### src/rtl/shift_register.sv
// WIDTH-bit universal shift register (hold / shift left / shift right / load) with a saturating shift counter.
// Optional feature: define SHIFTREG_ROTATE_EN to add the ROT input, which turns shifts into rotates.
module shift_register #(
   parameter int WIDTH = 4
) (
   input  logic                         C,
   input  logic                         _R,
   input  logic [1:0]                   M,
   input  logic [WIDTH-1:0]             D,
   input  logic                         DL,
   input  logic                         DR,
   output logic [WIDTH-1:0]             Q,
   output logic [WIDTH-1:0]             _Q,
   output logic                         SOL,
   output logic                         SOR,
   output logic [$clog2(WIDTH+1)-1:0]   CNT,
   output logic                         DONE
`ifdef SHIFTREG_ROTATE_EN
   ,
   input  logic                         ROT
`endif
);

   localparam int CW = $clog2(WIDTH + 1);
   localparam logic [CW-1:0] FULL = CW'(WIDTH);

   typedef enum logic [1:0] {
      MODE_HOLD  = 2'b00,
      MODE_LEFT  = 2'b01,
      MODE_RIGHT = 2'b10,
      MODE_LOAD  = 2'b11
   } mode_t;

   logic             rot;
   logic [WIDTH-1:0] q_next;
   logic [CW-1:0]    cnt_next;
   logic [CW-1:0]    cnt_inc;

`ifdef SHIFTREG_ROTATE_EN
   assign rot = ROT;
`else
   assign rot = 1'b0;
`endif

   // Left and right moves share one counter that sticks at WIDTH once a full word has passed.
   assign cnt_inc = (CNT == FULL) ? FULL : CNT + CW'(1);

   // An unknown mode matches no item and falls through to hold.
   always_comb begin
      q_next   = Q;
      cnt_next = CNT;
      case (M)
         MODE_LEFT: begin
            q_next   = {Q[WIDTH-2:0], (rot ? Q[WIDTH-1] : DL)};
            cnt_next = cnt_inc;
         end
         MODE_RIGHT: begin
            q_next   = {(rot ? Q[0] : DR), Q[WIDTH-1:1]};
            cnt_next = cnt_inc;
         end
         MODE_LOAD: begin
            q_next   = D;
            cnt_next = '0;
         end
         default: begin
            q_next   = Q;
            cnt_next = CNT;
         end
      endcase
   end

   // DONE is computed from the next count so it lines up with CNT on the same edge.
   always_ff @(posedge C or negedge _R) begin
      if (!_R) begin
         Q    <= '0;
         CNT  <= '0;
         DONE <= 1'b0;
      end else begin
         Q    <= q_next;
         CNT  <= cnt_next;
         DONE <= (cnt_next == FULL);
      end
   end

   assign _Q  = ~Q;
   assign SOL = Q[WIDTH-1];
   assign SOR = Q[0];

endmodule

### config.mk
export PLATFORM = ihp-sg13g2
export DESIGN_NAME = shift_register
export DESIGN_NICKNAME = d
export VERILOG_FILES = /design/src/rtl/shift_register.sv
export SDC_FILE = /design/constraint.sdc
export NUM_CORES = 1
export LEC_CHECK = 0
export BUFFER_PORTS_ARGS = -buffer_cell sg13g2_buf_2
export CAP_MARGIN = 20
export CORE_AREA = 20 20 83 86
export DETAILED_ROUTE_END_ITERATION = 10
export DIE_AREA = 0 0 103 106
export HOLD_SLACK_MARGIN = 0.03
export MAX_ROUTING_LAYER = Metal4
export PLACE_DENSITY_LB_ADDON = 0.05
export SKIP_CTS_REPAIR_TIMING = 1
export SLEW_MARGIN = 10
export SYNTH_ARGS = -nofsm -noshare
export SYNTH_HDL_FRONTEND = slang
export SYNTH_SLANG_ARGS = --single-unit
export TNS_END_PERCENT = 100
### constraint.sdc
create_clock -name C -period 1 [get_ports C]
set_clock_uncertainty 0.2 [all_clocks]
set_input_delay 0.05 -clock C [delete_from_list [all_inputs] [get_ports C]]
set_output_delay 0.05 -clock C [all_outputs]
set_load 0.01 [all_outputs]
### ihp-sg13g2_excerpts/config.mk
# Excerpt of ihp-sg13g2/config.mk
# A value set with ?= is a default, which the design's own settings replace.
export DONT_USE_CELLS += \
sg13g2_lgcp_1 \
sg13g2_sighold \
sg13g2_slgcp_1 \
sg13g2_dfrbp_2
export IO_PLACER_V ?= Metal2
export IO_PLACER_H ?= Metal3
export MIN_ROUTING_LAYER    ?= Metal2
export MAX_ROUTING_LAYER    ?= Metal5
### ihp-sg13g2_excerpts/tech.lef
# Excerpt of ihp-sg13g2/lef/sg13g2_tech.lef
LAYER Metal2
  TYPE ROUTING ;
  DIRECTION VERTICAL ;
  PITCH 0.48 ;
  WIDTH 0.20 ;
END Metal2
LAYER Metal3
  TYPE ROUTING ;
  DIRECTION HORIZONTAL ;
  PITCH 0.42 ;
  WIDTH 0.20 ;
END Metal3
LAYER Metal4
  TYPE ROUTING ;
  DIRECTION VERTICAL ;
  PITCH 0.48 ;
  WIDTH 0.20 ;
END Metal4
LAYER Metal5
  TYPE ROUTING ;
  DIRECTION HORIZONTAL ;
  PITCH 0.42 ;
  WIDTH 0.20 ;
END Metal5
# Excerpt of ihp-sg13g2/lef/sg13g2_stdcell.lef
SITE CoreSite
  CLASS CORE ;
  SIZE 0.48 BY 3.78 ;
END CoreSite
### ihp-sg13g2_excerpts/setRC.tcl
# Excerpt of ihp-sg13g2/setRC.tcl
# kohm/um and pF/um, for estimates until the routed wires are extracted.
set_layer_rc -layer Metal2 -resistance 2.53519E-03 -capacitance 1.69121E-04
set_layer_rc -layer Metal3 -resistance 1.54329E-03 -capacitance 1.82832E-04
set_layer_rc -layer Metal4 -resistance 6.31424E-04 -capacitance 1.66454E-04
set_layer_rc -layer Metal5 -resistance 6.84051E-04 -capacitance 8.57431E-05
set_wire_rc -signal -resistance 2.07259E-03 -capacitance 1.73072E-04
set_wire_rc -clock -resistance 2.48603E-03 -capacitance 1.44812E-04
### ihp-sg13g2_excerpts/cells.lib
/* Excerpt of the cell library that the flow read, with its values unchanged. It holds, for a
   selection of cell families, the type with the most total area after synthesis of run 1. Some
   cells of the worst setup path after synthesis of run 1 are included. Delay tables are given for
   some arcs of that path, cut to the rows and columns near its slews and loads. Of an arc's
   conditions, only those that set its delay on the path are kept. Everything else is left out. */
/* ihp-sg13g2/lib/sg13g2_stdcell_typ_1p20V_25C.lib */
library (sg13g2_stdcell_typ_1p20V_25C) {
  delay_model : table_lookup;
  capacitive_load_unit (1,pf);
  leakage_power_unit : "1pW";
  time_unit : "1ns";
  voltage_unit : "1V";
  input_threshold_pct_fall : 50;
  input_threshold_pct_rise : 50;
  nom_temperature : 25;
  nom_voltage : 1.2;
  output_threshold_pct_fall : 50;
  output_threshold_pct_rise : 50;
  slew_lower_threshold_pct_fall : 20;
  slew_lower_threshold_pct_rise : 20;
  slew_upper_threshold_pct_fall : 80;
  slew_upper_threshold_pct_rise : 80;
  operating_conditions (sg13g2_stdcell_typ_1p20V_25C) {
    process : 1;
    temperature : 25;
    voltage : 1.2;
  }
  lu_table_template (TIMING_DELAY_7x7ds1) {
    variable_1 : input_net_transition;
    variable_2 : total_output_net_capacitance;
  }
  cell (sg13g2_a21oi_1) {
    area : 9.072;
    pin (Y) {
      direction : "output";
      function : "!((A1*A2)+B1)";
      timing () {
        related_pin : "B1";
        timing_sense : negative_unate;
        timing_type : combinational;
        when : "(A1 * !A2)";
        cell_fall (TIMING_DELAY_7x7ds1) {
          index_1 ("0.0186, 0.0966");
          index_2 ("0.001, 0.0234, 0.039");
          values ( \
            "0.0222611, 0.0743531, 0.10908", \
            "0.0440485, 0.120523, 0.158282" \
          );
        }
      }
    }
    pin (A1) {
      direction : "input";
      capacitance : 0.00301392;
    }
    pin (A2) {
      direction : "input";
      capacitance : 0.00304949;
    }
    pin (B1) {
      direction : "input";
      capacitance : 0.00287829;
    }
  }
  cell (sg13g2_buf_16) {
    area : 45.36;
    cell_leakage_power : 1385.39;
    pin (X) {
      direction : "output";
      function : "A";
    }
    pin (A) {
      direction : "input";
      capacitance : 0.0170499;
    }
  }
  cell (sg13g2_dfrbpq_1) {
    area : 48.9888;
    cell_leakage_power : 510.516;
    pin (Q) {
      direction : "output";
      function : "IQ";
      timing () {
        related_pin : "CLK";
        timing_sense : non_unate;
        timing_type : rising_edge;
        cell_rise (TIMING_DELAY_7x7ds1) {
          index_1 ("0.0186, 0.0966, 0.174");
          index_2 ("0.001, 0.0234, 0.039");
          values ( \
            "0.156312, 0.221556, 0.264872", \
            "0.193883, 0.259702, 0.303134", \
            "0.219552, 0.28525, 0.328671" \
          );
        }
      }
    }
    pin (CLK) {
      direction : "input";
      capacitance : 0.00276968;
    }
    pin (D) {
      direction : "input";
      capacitance : 0.00141962;
    }
    pin (RESET_B) {
      direction : "input";
      capacitance : 0.00508666;
    }
    ff (IQ,IQN) {
      clear : "RESET_B'";
      clocked_on : "CLK";
      next_state : "D";
    }
  }
  cell (sg13g2_mux4_1) {
    area : 38.1024;
    cell_leakage_power : 464.975;
    pin (X) {
      direction : "output";
      function : "(A0*(!S0*!S1))+(A1*(S0*!S1))+(A2*(!S0*S1))+(A3*(S0*S1))";
    }
    pin (A0) {
      direction : "input";
      capacitance : 0.0027824;
    }
    pin (A1) {
      direction : "input";
      capacitance : 0.00275974;
    }
    pin (A2) {
      direction : "input";
      capacitance : 0.00278105;
    }
    pin (A3) {
      direction : "input";
      capacitance : 0.00284281;
    }
    pin (S0) {
      direction : "input";
      capacitance : 0.00824878;
    }
    pin (S1) {
      direction : "input";
      capacitance : 0.00501805;
    }
  }
  cell (sg13g2_nand2_1) {
    area : 7.2576;
    cell_leakage_power : 81.2456;
    pin (Y) {
      direction : "output";
      function : "!(A*B)";
      timing () {
        related_pin : "B";
        timing_sense : negative_unate;
        timing_type : combinational;
        cell_fall (TIMING_DELAY_7x7ds1) {
          index_1 ("0.0186, 0.0966, 0.174");
          index_2 ("0.001, 0.0234, 0.039");
          values ( \
            "0.0350609, 0.128175, 0.191859", \
            "0.0596944, 0.16506, 0.229528", \
            "0.0739712, 0.196359, 0.264002" \
          );
        }
      }
    }
    pin (A) {
      direction : "input";
      capacitance : 0.00288593;
    }
    pin (B) {
      direction : "input";
      capacitance : 0.00297812;
    }
  }
  cell (sg13g2_o21ai_1) {
    area : 9.072;
    pin (Y) {
      direction : "output";
      function : "!((A1+A2)*B1)";
      timing () {
        related_pin : "A2";
        timing_sense : negative_unate;
        timing_type : combinational;
        cell_rise (TIMING_DELAY_7x7ds1) {
          index_1 ("0.0186, 0.0966");
          index_2 ("0.001, 0.0234");
          values ( \
            "0.0584838, 0.216364", \
            "0.0878974, 0.251992" \
          );
        }
      }
    }
    pin (A1) {
      direction : "input";
      capacitance : 0.00337155;
    }
    pin (A2) {
      direction : "input";
      capacitance : 0.0033406;
    }
    pin (B1) {
      direction : "input";
      capacitance : 0.00320963;
    }
  }
}
; ---- Word level (Yosys, flattened, before mapping)
; Cells that the tools add are included.
[totals]
ff_bits = 8
inputBits = 10
out_inout_bits = 14
word_cells = 15
[classes]
addsub = 1
n_eq_ne = 5
muxes = 3
n_bitwise = 1
reduce_logical = 2
[op_table]
columns = cell, count
row1 = 4-bit one-hot mux with 3 select lines, 1
row2 = "3-bit equality test, second input constant", 2
row3 = 3-bit one-hot mux with 2 select lines, 1
row4 = "2-bit equality test, second input constant", 2
row5 = 4-bit inverter, 1
row6 = "3-bit by 1-bit adder with 3-bit output, second input constant", 1
row7 = 3-bit two-way mux, 1
row8 = 3-bit nonzero test, 1
row9 = "2-bit by 1-bit equality test with 1-bit output, second input constant", 1
row10 = 2-bit OR reduction, 1

; ---- Depth between registers and ports, before layout
; Gate-level depths: netlist of run 1.
[depth]
word_depth = 4
ltp_mapped = 4
ltp_nobuf = 3

; ---- Worst setup path before layout of run 1
; Ideal clock, no wire load.
[synth_timing]
kind = reg2reg
from = reg CNT[0]
to = reg CNT[1]
setup_ns = 0.122
t_arrival_ns = 0.442
required_time_ns = 0.678
path_slack_ns = 0.236
path_stages_with_launch = 4
synth_period_minus_slack_ns = 0.764
path_cell_list = dfrbpq_1 nand2_1 o21ai_1 a21oi_1
[synth_via]
elab_chain_cells = 3
elab_cells_between_ends = 4
classes_between = 1 x add/sub / 1 x eq/ne / 2 x mux
[synth_lines]
columns = item, line_no
row1 = start: declaration, 16  ; output logic [$clog2(WIDTH+1)-1:0] CNT,
row2 = start signal: assignment, 80  ; CNT <= cnt_next;
row3 = 3-bit by 1-bit adder with 3-bit output or 3-bit equality test (tied branches), 46  ; assign cnt_inc = (CNT == FULL) ? FULL : CNT + CW'(1);
row4 = 3-bit two-way mux *, 46
row5 = 3-bit one-hot mux with 2 select lines *, 52  ; case (M)
row6 = via cnt_next[1], 36  ; logic [CW-1:0] cnt_next;
; Mark *: on every way through the listed nets, which the timed path passes. The rest lies on a longest branch.
; A chain may end at the register's enable or synchronous reset.

; ---- Final worst setup path of run 1
[layout_timing]
from = in M[0]
to = reg CNT[1]
[layout_via]
elab_chain_cells = 3
elab_cells_between_ends = 5
classes_between = 3 x eq/ne / 1 x mux / 1 x reduce/logical
[layout_lines]
columns = item, line_no
row1 = start: declaration, 8  ; input logic [1:0] M,
row2 = 2-bit equality test or 2-bit by 1-bit equality test with 1-bit output (tied branches), 52
row3 = 2-bit OR reduction (no source line), n/a
row4 = 3-bit one-hot mux with 2 select lines *, 52
row5 = via cnt_next[1], 36
; Marks and branches as above.

; ---- The excerpt's cells in the synthesized netlist of run 1
[synth_cells_by_type]
columns = lib_cell, count, area_um2
row1 = dfrbpq_1, 8, 391.9
row2 = mux4_1, 4, 152.4
row3 = buf_16, 1, 45.4
row4 = nand2_1, 5, 36.3
row5 = a21oi_1, 3, 27.2
row6 = o21ai_1, 2, 18.1
row7 = types not in the excerpt (9), 17, 147.0
row8 = all cells, 40, 818.3

; ---- Worst setup path after synthesis of run 1, arc by arc
; Ideal clock, no wire load.
[synth_path_start]
kind = reg2reg
launch_clk_at_ns = 0.0000
[synth_path_arcs]
columns = lib_cell, arc, edge_in_out, in_slew_ns, load_cap_pF, cell_delay_ns
row1 = dfrbpq_1, CLK -> Q, rise -> rise, 0.0000, 0.0281, 0.2255
row2 = nand2_1, B -> Y, rise -> fall, 0.1219, 0.0060, 0.0891
row3 = o21ai_1, A2 -> Y, fall -> rise, 0.0611, 0.0030, 0.0885
row4 = a21oi_1, B1 -> Y, rise -> fall, 0.0720, 0.0014, 0.0385
[synth_path_end]
t_arrival_ns = 0.4416
required_time_ns = 0.6778
path_slack_ns = 0.2362

==> flow_summary.toml, run 1 <==
[outcome]
status = "complete, but fails checks"
failed_checks = "hold timing"

[worst_setup_path]
path_class = "primary input to register"
cp_data_arrival_time_ps = 810
cpPeakStageDelay_ps = 430
critPathCaptureType = "register"
critPathMaxFanout = 5
r2r_cells = 3
required_ps = 840
crit_path_start_kind = "primary input"
critPathSlowestCell = "dlygate4sd3_1"
crit_chain = "buf_2, dlygate4sd3_1, or2_2, nand2_1, a21oi_1"

[layout]
areaGrowthSynthToFinish_pct = 40.6
drive_above_1_share_pct = 37.8
fin_nets = 86
diodes = 0
stdcell_count = 74

[clock_tree]
clkSlewWorstSetupHoldPaths_ps = 40
clock-sinks = 8
cts_buffers = 3
clk_path_buf_depth = 2
cts_tree = "built"
root_buffer = "buf_2"
cts.htree.levels = 1
worstSkewPairLatency_ps = 150

[drt]
drtIter0Drc = 13
vias = 361
wl_um = 1770
drt_first_pass_iters = 3
ant_nets = 0
via_per_inst = 4.88
drc_errors = 0
wl_per_cell_um = 23.9

[synth]
synth_top_area_share_pct = 47.9
synth_warnings = 1
synth_nets = 50
synth_sequential_area_ratio_pct = 47.9
yosys.cell_types.count = 15
synth-seq-cells = 8
syn_area_um2 = 818
netlist_instances = 40
synth.largest_area_cell = "dfrbpq_1"
synth_area_leaders = "dfrbpq_1, mux4_1, buf_16, nand2_1, inv_1"
postSynthAreaPerCell_um2 = 20.5

[power]
powerDensity_nw_per_um2 = 929
peakVddDrop_v = 0.00357
p_leak_uw = 0.169

[grt]
overflow = 0
grt_max_degree = 9
grt_pass1_wl_um = 2480
grt_pass1_vias = 346
grt_antenna_before_repair = 0
grt.total_usage_pct = 3.11

[timing]
fin_crit_ps = 972
tightest_slew_ps = 128
slew_headroom_pct = 94.9
setup_viol = 0
finalSetupTns_ps = 0
fmax_ghz = 1.03
drv_fanout = 0
hold_viol_final = 1
slew_violations = 0
fin_crit_sh_pct = 97.2
hold_slack_ps = -41.2

[placement]
place_hpwl_um = 1440
placed_cells = 61
portBuffers = 23
gp_congestion = 0.648

[worst_hold_path]
hold_depth = 3
min_path_type = "primary input to register"

[floorplanning]
dieArea_um2 = 10900
die_h_um = 106
coreArea_um2 = 3770
ios = 24
row_count = 16
num_tap_cells = 0
fp.dieW_um = 103
start_util_pct = 21.7

[run]
drv_cap = 0
worst paths after layout:
path,start,endpoint,slack (ps)
max in group asynchronous,_R,CNT[0]$_DFF_PN0_,250
worst max-delay path,M[0],CNT[1]$_DFF_PN0_,30
min in group asynchronous,_R,Q[3]$_DFFE_PN0P_,320
worst max register to register,CNT[0]$_DFF_PN0_,CNT[1]$_DFF_PN0_,190
worst min-delay path,M[1],CNT[0]$_DFF_PN0_,-40
worst min register to register,CNT[2]$_DFF_PN0_,CNT[2]$_DFF_PN0_,130
critical path, delay by kind of cell:
family	cells	cell delay [ps]
buf+inv	2	510
compound gates	1	60
simple gates	2	190
metrics by stage:
| step | cell area (um^2) | worst slack, ps | power, uW | utilization (%) |
|---|---|---|---|---|
| final | 1150 | 28.2 | 1070 | 30.5 |
| after global routing | 1150 | -2.47 | 1130 | 30.5 |
| after CTS | 987 | 189 | 1070 | 26.2 |
| after detailed placement | 960 | 147 | 941 | 25.4 |
| after global placement | 960 | 131 | 948 | 25.4 |
| after floorplan | 818 | 236 | 794 | - |
flip-flops by register name, summed over array words and instances, names as in the netlist:
signal,cells
Q,4
CNT,3
DONE,1
cell type report:
class | instances | area (um^2)
Fill cell | 262 | 2620
Sequential cell | 8 | 392
Timing Repair Buffer | 35 | 388
Multi-Input combinational cell | 22 | 310
Inverter | 6 | 32.7
Clock buffer | 3 | 27.2
synthesized netlist by cell type:
cell and count:
a21oi_1 3, buf_1 2, buf_16 1, buf_8 1, dfrbpq_1 8, inv_1 6
mux4_1 4, nand2_1 5, nand2b_1 1, nand3_1 1, nand4_1 1, nor2_1 3
o21ai_1 2, or2_2 1, xor2_1 1
logic make-up (layout without fill, tap and decap cells):
kind of cell	after synthesis	after routing	synth area share [%]
and+or+nand+nor	12	12	12.0
buffers and inverters	10	44	14.2
DFF	8	8	47.9
muxes	4	4	18.6
AOI/OAI and AO/OA	5	5	5.54
xor gates and xnor gates	1	1	1.77
per-layer routing:
metal | GRT usage, % | wire length, um | up-vias
Metal5 | - | 0 | -
Metal4 | 0 | 12 | 0
Metal3 | 3.69 | 761 | 2
Metal2 | 5.43 | 997 | 147
Metal1 | - | - | 212
where the power goes:
part           total, uW  internal, uW  switching (uW)
Combinational        299           171             129
Sequential           645           571            73.7
Clock                125          59.2            65.6
cell usage in the layout (no fill, tap or decap):
| master | count |
|---|---|
| xor2_1 | 1 |
| dlygate4sd3_1 | 10 |
| nand4_1 | 1 |
| dfrbpq_1 | 8 |
| nand2_1 | 5 |
| nand2b_1 | 1 |
| inv_1 | 6 |
| mux4_1 | 4 |
| nand3_1 | 1 |
| buf_1 | 1 |
| or2_2 | 1 |
| buf_2 | 27 |
| nor2_1 | 3 |
| o21ai_1 | 2 |
| a21oi_1 | 3 |
Note: power is estimated with default switching activity, not from simulation.
==> inputs of run 2 (changes only) <==
--- a/config.mk
+++ b/config.mk
@@ -13,5 +13,4 @@
 export HOLD_SLACK_MARGIN = 0.03
 export MAX_ROUTING_LAYER = Metal4
-export PLACE_DENSITY_LB_ADDON = 0.05
 export SKIP_CTS_REPAIR_TIMING = 1
 export SLEW_MARGIN = 10
==> constraint.sdc (replaced) <==
create_clock -name C -period 1 [get_ports C]
set_clock_uncertainty 0.2 [all_clocks]
set_input_delay 0.05 -clock C [delete_from_list [all_inputs] [get_ports C]]
set_output_delay 0.05 -clock C [all_outputs]
set_load 0.02 [all_outputs]
==> run 2 against run 1 <==
  * The run still ends with hold timing unresolved
  * Largest cell class unchanged
  * Cell count fell by 4.1%
  * Power is 5.5% higher
  * Clock power is essentially flat
  * Design area is 3.6% lower
  * Sequential cell count unchanged
  * Routed wire length rose by 6.0%
  * Sequential share of layout area grew 1.3 points
  * Combinational power increased by 20%
  * Register-to-register slack about the same
  * Critical path depth fell by 1
  * Hold slack worse by 0.64 ps
==> flow_summary.toml, run 2 (synthesis gave the netlist of run 1 again) <==
[outcome]
status = "complete, but fails checks"
failed_checks = "hold timing"

[grt]
grt.total_usage_pct = 3.32
grt_max_degree = 9
grt_antenna_before_repair = 0
grt_pass1_vias = 363
overflow = 0
grt_pass1_wl_um = 2550

[worst_setup_path]
timing.rr.end = "CNT[1]$_DFF_PN0_"
cpPeakStageDelay_ps = 390
crit_chain = "buf_2, or2_2, dlygate4sd3_1, a21oi_1"
critPathMaxFanout = 8
critPathCaptureType = "register"
path_class = "primary input to register"
critPathSlowestCell = "dlygate4sd3_1"
r2r_start = "CNT[0]$_DFF_PN0_"
r2r_cells = 3
required_ps = 830
rrSetupSlack_ps = 190
cp_data_arrival_time_ps = 780
crit_path_start_kind = "primary input"

[layout]
top_regs = "Q (4), CNT (3), DONE (1)"
diodes = 0
layout_commonest_cell = "buf_2"
fin_nets = 83
regArea_um2 = 392
design_area_um2 = 1110
areaGrowthSynthToFinish_pct = 35.5
largest_reg_flops = 4
regMostFlops = "Q"
drive_above_1_share_pct = 38.0
multi_input_area_um2 = 310
fillers = 272
final_cell_mix = "buf_2, dfrbpq_1, dlygate4sd3_1, inv_1, nand2_1"

[clock_tree]
root_buffer = "buf_2"
cts.htree.levels = 1
cts_tree = "built"
clk_path_buf_depth = 2
clock-sinks = 8
worstSkewPairLatency_ps = 150
clkSlewWorstSetupHoldPaths_ps = 50
cts_buffers = 3

[floorplanning]
coreArea_um2 = 3770
num_tap_cells = 0
ios = 24
row_count = 16
dieArea_um2 = 10900
fp.dieW_um = 103
start_util_pct = 21.7
die_h_um = 106

[drt]
via_per_inst = 5.08
wl_per_cell_um = 26.4
wl_um = 1880
drtIter0Drc = 32
drt_first_pass_iters = 2
drc_errors = 0
vias = 361
ant_nets = 0

[timing]
drv_fanout = 0
hold_viol_final = 3
slew_violations = 0
tightest_slew_ps = 120
setup_viol = 0
fin_crit_ps = 951
slew_headroom_pct = 95.2
finalSetupTns_ps = 0
fmax_ghz = 1.05
hold_slack_ps = -41.9
fin_crit_sh_pct = 95.1
rsz0062_at_grt = "false"

[power]
power_frac_comb_pct = 31.9
peakVddDrop_v = 0.00378
power.share.sequential_pct = 57.1
p_leak_uw = 0.170
swShare_pct = 29.3
powerDensity_nw_per_um2 = 1020
p_switching_uw = 331
clockPowerShare_pct = 11.0
p_int_uw = 797

[placement]
place_area_um2 = 951
portBuffers = 23
gp_congestion = 0.738

[worst_hold_path]
min_from = "M[0]"
hold_depth = 2
hold_end = "Q[2]$_DFFE_PN0P_"
min_path_type = "primary input to register"

[run]
drv_cap = 0
==> run 2: worst max-delay path by stage <==
stage / start / end / slack [ps] / cells past startpoint
floorplan: CNT[0]$_DFF_PN0_ / CNT[1]$_DFF_PN0_ / 200 / 3
global placement: M[1] / Q[0]$_DFFE_PN0P_ / 130 / 3
detailed placement: M[1] / Q[0]$_DFFE_PN0P_ / 120 / 3
CTS: CNT[0]$_DFF_PN0_ / CNT[1]$_DFF_PN0_ / 190 / 3
global route: M[0] / CNT[0]$_DFF_PN0_ / 30 / 4
finish: M[0] / CNT[0]$_DFF_PN0_ / 50 / 4
==> run 2: power by group through the flow <==
stage | clock, uW | sequential, uW | combinational [uW]
after floorplan | 0 | 695 | 152
after global placement | 0 | 647 | 339
after detailed placement | 0 | 653 | 347
after CTS | 129 | 648 | 347
after global routing | 140 | 664 | 390
final | 124 | 644 | 360
==> run 2: cell type report <==
class	instances	area share [%]
inverters	6	2.95
multi-input cells	22	28.0
clock buffers	3	2.45
repair buffers	32	31.3
flip-flops and latches	8	35.4
==> run 2: stage by stage <==
| stage | power (uW) | std cells | util [%] | worst slack [ps] | hold WS [ps] |
|---|---|---|---|---|---|
| 2_1_floorplan | 847 | 40 | - | 196 | -53.0 |
| 3_3_place_gp | 986 | 60 | 25.2 | 134 | 96.2 |
| 3_5_place_dp | 1000 | 60 | 25.2 | 115 | 94.0 |
| 4_1_cts | 1120 | 63 | 25.9 | 194 | -53.4 |
| 5_1_grt | 1190 | 71 | 29.4 | 31.1 | -47.2 |
| 6_report | 1130 | 71 | 29.4 | 49.2 | -41.9 |
==> run 2: metal layers <==
metal | wire (um) | up-vias | share of wire (%) | global-route usage, %
Metal1 | - | 205 | - | -
Metal2 | 894 | 156 | 48 | 4.64
Metal3 | 982 | 0 | 52 | 4.74
Metal4 | 0 | 0 | 0 | 0
Metal5 | 0 | - | 0 | -
==> run 2: critical path, delay by kind of cell <==
family	cells	cell delay (ps)
compound gates	1	80
buf+inv	2	500
simple gates	1	150
==> inputs of run 3 (changes only) <==
- SETUP_SLACK_MARGIN: unset -> 0.5
==> run 3 against run 2 <==
  * The flow still finishes with violations (hold timing)
  * Non-clock buffer count down 6
  * Largest cell class unchanged
  * Via count down 1.1%
  * Power up 19%
  * Count of clock-buffer cells in the layout up 1
==> flow_summary.toml, run 3 (synthesis gave the netlist of run 1 again) <==
[drt]
wl_metal4_um = 0
vias = 357
wl_per_cell_um = 27.4
wl_um = 1810
via_per_inst = 5.41
drc_errors = 0
drt_first_pass_iters = 2
ant_nets = 0
routed-wl-metal3_um = 972
drtIter0Drc = 16
wl_metal2_um = 834

[timing]
setup_viol = 0
fmax_ghz = 1.30
fin_crit_sh_pct = 76.8
rsz0062_at_grt = "true"
hold_slack_ps = -52.6
finalSetupTns_ps = 0
drv_fanout = 0
hold_viol_final = 12
slew_headroom_pct = 94.8
tightest_slew_ps = 131
fin_crit_ps = 768
slew_violations = 0

[layout]
areaGrowthSynthToFinish_pct = 46.8
fin_nets = 77
top_regs = "Q (4), CNT (3), DONE (1)"
layout_commonest_cell = "buf_2"
drive_above_1_share_pct = 62.1
regArea_um2 = 405
final_cell_mix = "buf_2, buf_8, dfrbpq_2"
multi_input_area_um2 = 314
fillers = 268
largest_reg_flops = 4
diodes = 0
regMostFlops = "Q"
design_area_um2 = 1200

[placement]
gp_congestion = 0.738
place_area_um2 = 980
place_hpwl_um = 1440
portBuffers = 23

[clock_tree]
clock-sinks = 8
clk_path_buf_depth = 2
cts_buffers = 3
clkSlewWorstSetupHoldPaths_ps = 50
worstSkewPairLatency_ps = 150
root_buffer = "buf_2"
cts.htree.levels = 1
cts_tree = "built"

[worst_setup_path]
critPathSlowestCell = "dfrbpq_2"
cpPeakStageDelay_ps = 230
cp_data_arrival_time_ps = 600
rrSetupSlack_ps = 230
critPathMaxFanout = 6
crit_buf_inv = 0
path_class = "register to register"
crit_chain = "nand4_1, o21ai_1"
critPathCaptureType = "register"
required_ps = 830
crit_start = "CNT[0]$_DFF_PN0_"
critPathTopFamily = "flip-flops"
crit_path_start_kind = "register"
r2r_start = "CNT[0]$_DFF_PN0_"

[worst_hold_path]
min_path_type = "primary input to async pin"

[floorplanning]
coreArea_um2 = 3770
fp.dieW_um = 103
ios = 24
start_util_pct = 21.7
die_h_um = 106
num_tap_cells = 0
dieArea_um2 = 10900
row_count = 16

[power]
p_leak_uw = 0.168
powerDensity_nw_per_um2 = 1110
peakVddDrop_v = 0.00391

[outcome]
status = "complete, but fails checks"
failed_checks = "hold timing"

[grt]
grt_pass1_vias = 367
grt_pass1_wl_um = 2640
overflow = 0
grt_max_degree = 9
grt_antenna_before_repair = 0
grt.total_usage_pct = 3.41

[run]
drv_cap = 0
-- run 3: changes by cell type in the layout (fill, tap and decap cells not counted), sizes merged --
cell	delta
buf	+3
dlygate4sd3	-8
-- run 3: path summary, 6_finish.rpt --
kind	cells past startpoint	end
max in group asynchronous	1	Q[1]$_DFFE_PN0P_
min reg2reg	2	DONE$_DFF_PN0_
min	1	Q[2]$_DFFE_PN0P_
min in group C	2	Q[3]$_DFFE_PN0P_
max	2	CNT[2]$_DFF_PN0_
max reg2reg	2	CNT[2]$_DFF_PN0_
-- run 3: power breakdown --
part | switching, uW | internal, uW | total [uW]
logic | 207 | 302 | 510
registers | 102 | 590 | 692
clock network | 67.0 | 70.4 | 137
total | 376 | 963 | 1340
-- run 3: metrics by stage --
step	total power (uW)	worst slack, ps	hold slack [ps]	instances	util (%)
after global routing	1420	177	-65.5	66	31.8
final	1340	232	-52.6	66	31.8
after detailed placement	1040	129	96.4	59	26.0
after floorplan	908	256	-53.0	40	-
after CTS	1170	228	-57.9	63	26.9
after global placement	1020	152	96.1	59	26.0
-- run 3: area by class of cell --
class | instances | area share [%]
Sequential cell | 8 | 33.7
Multi-Input combinational cell | 22 | 26.1
Timing Repair Buffer | 26 | 32.6
Clock buffer | 4 | 2.87
Inverter | 6 | 4.68
-- run 3: layer usage --
layer	GRT usage, %	vias to the layer above	share of wire [%]
Metal1	-	193	-
Metal2	5.06	164	46
Metal3	4.67	0	54
Metal4	0	0	0
Metal5	-	-	0
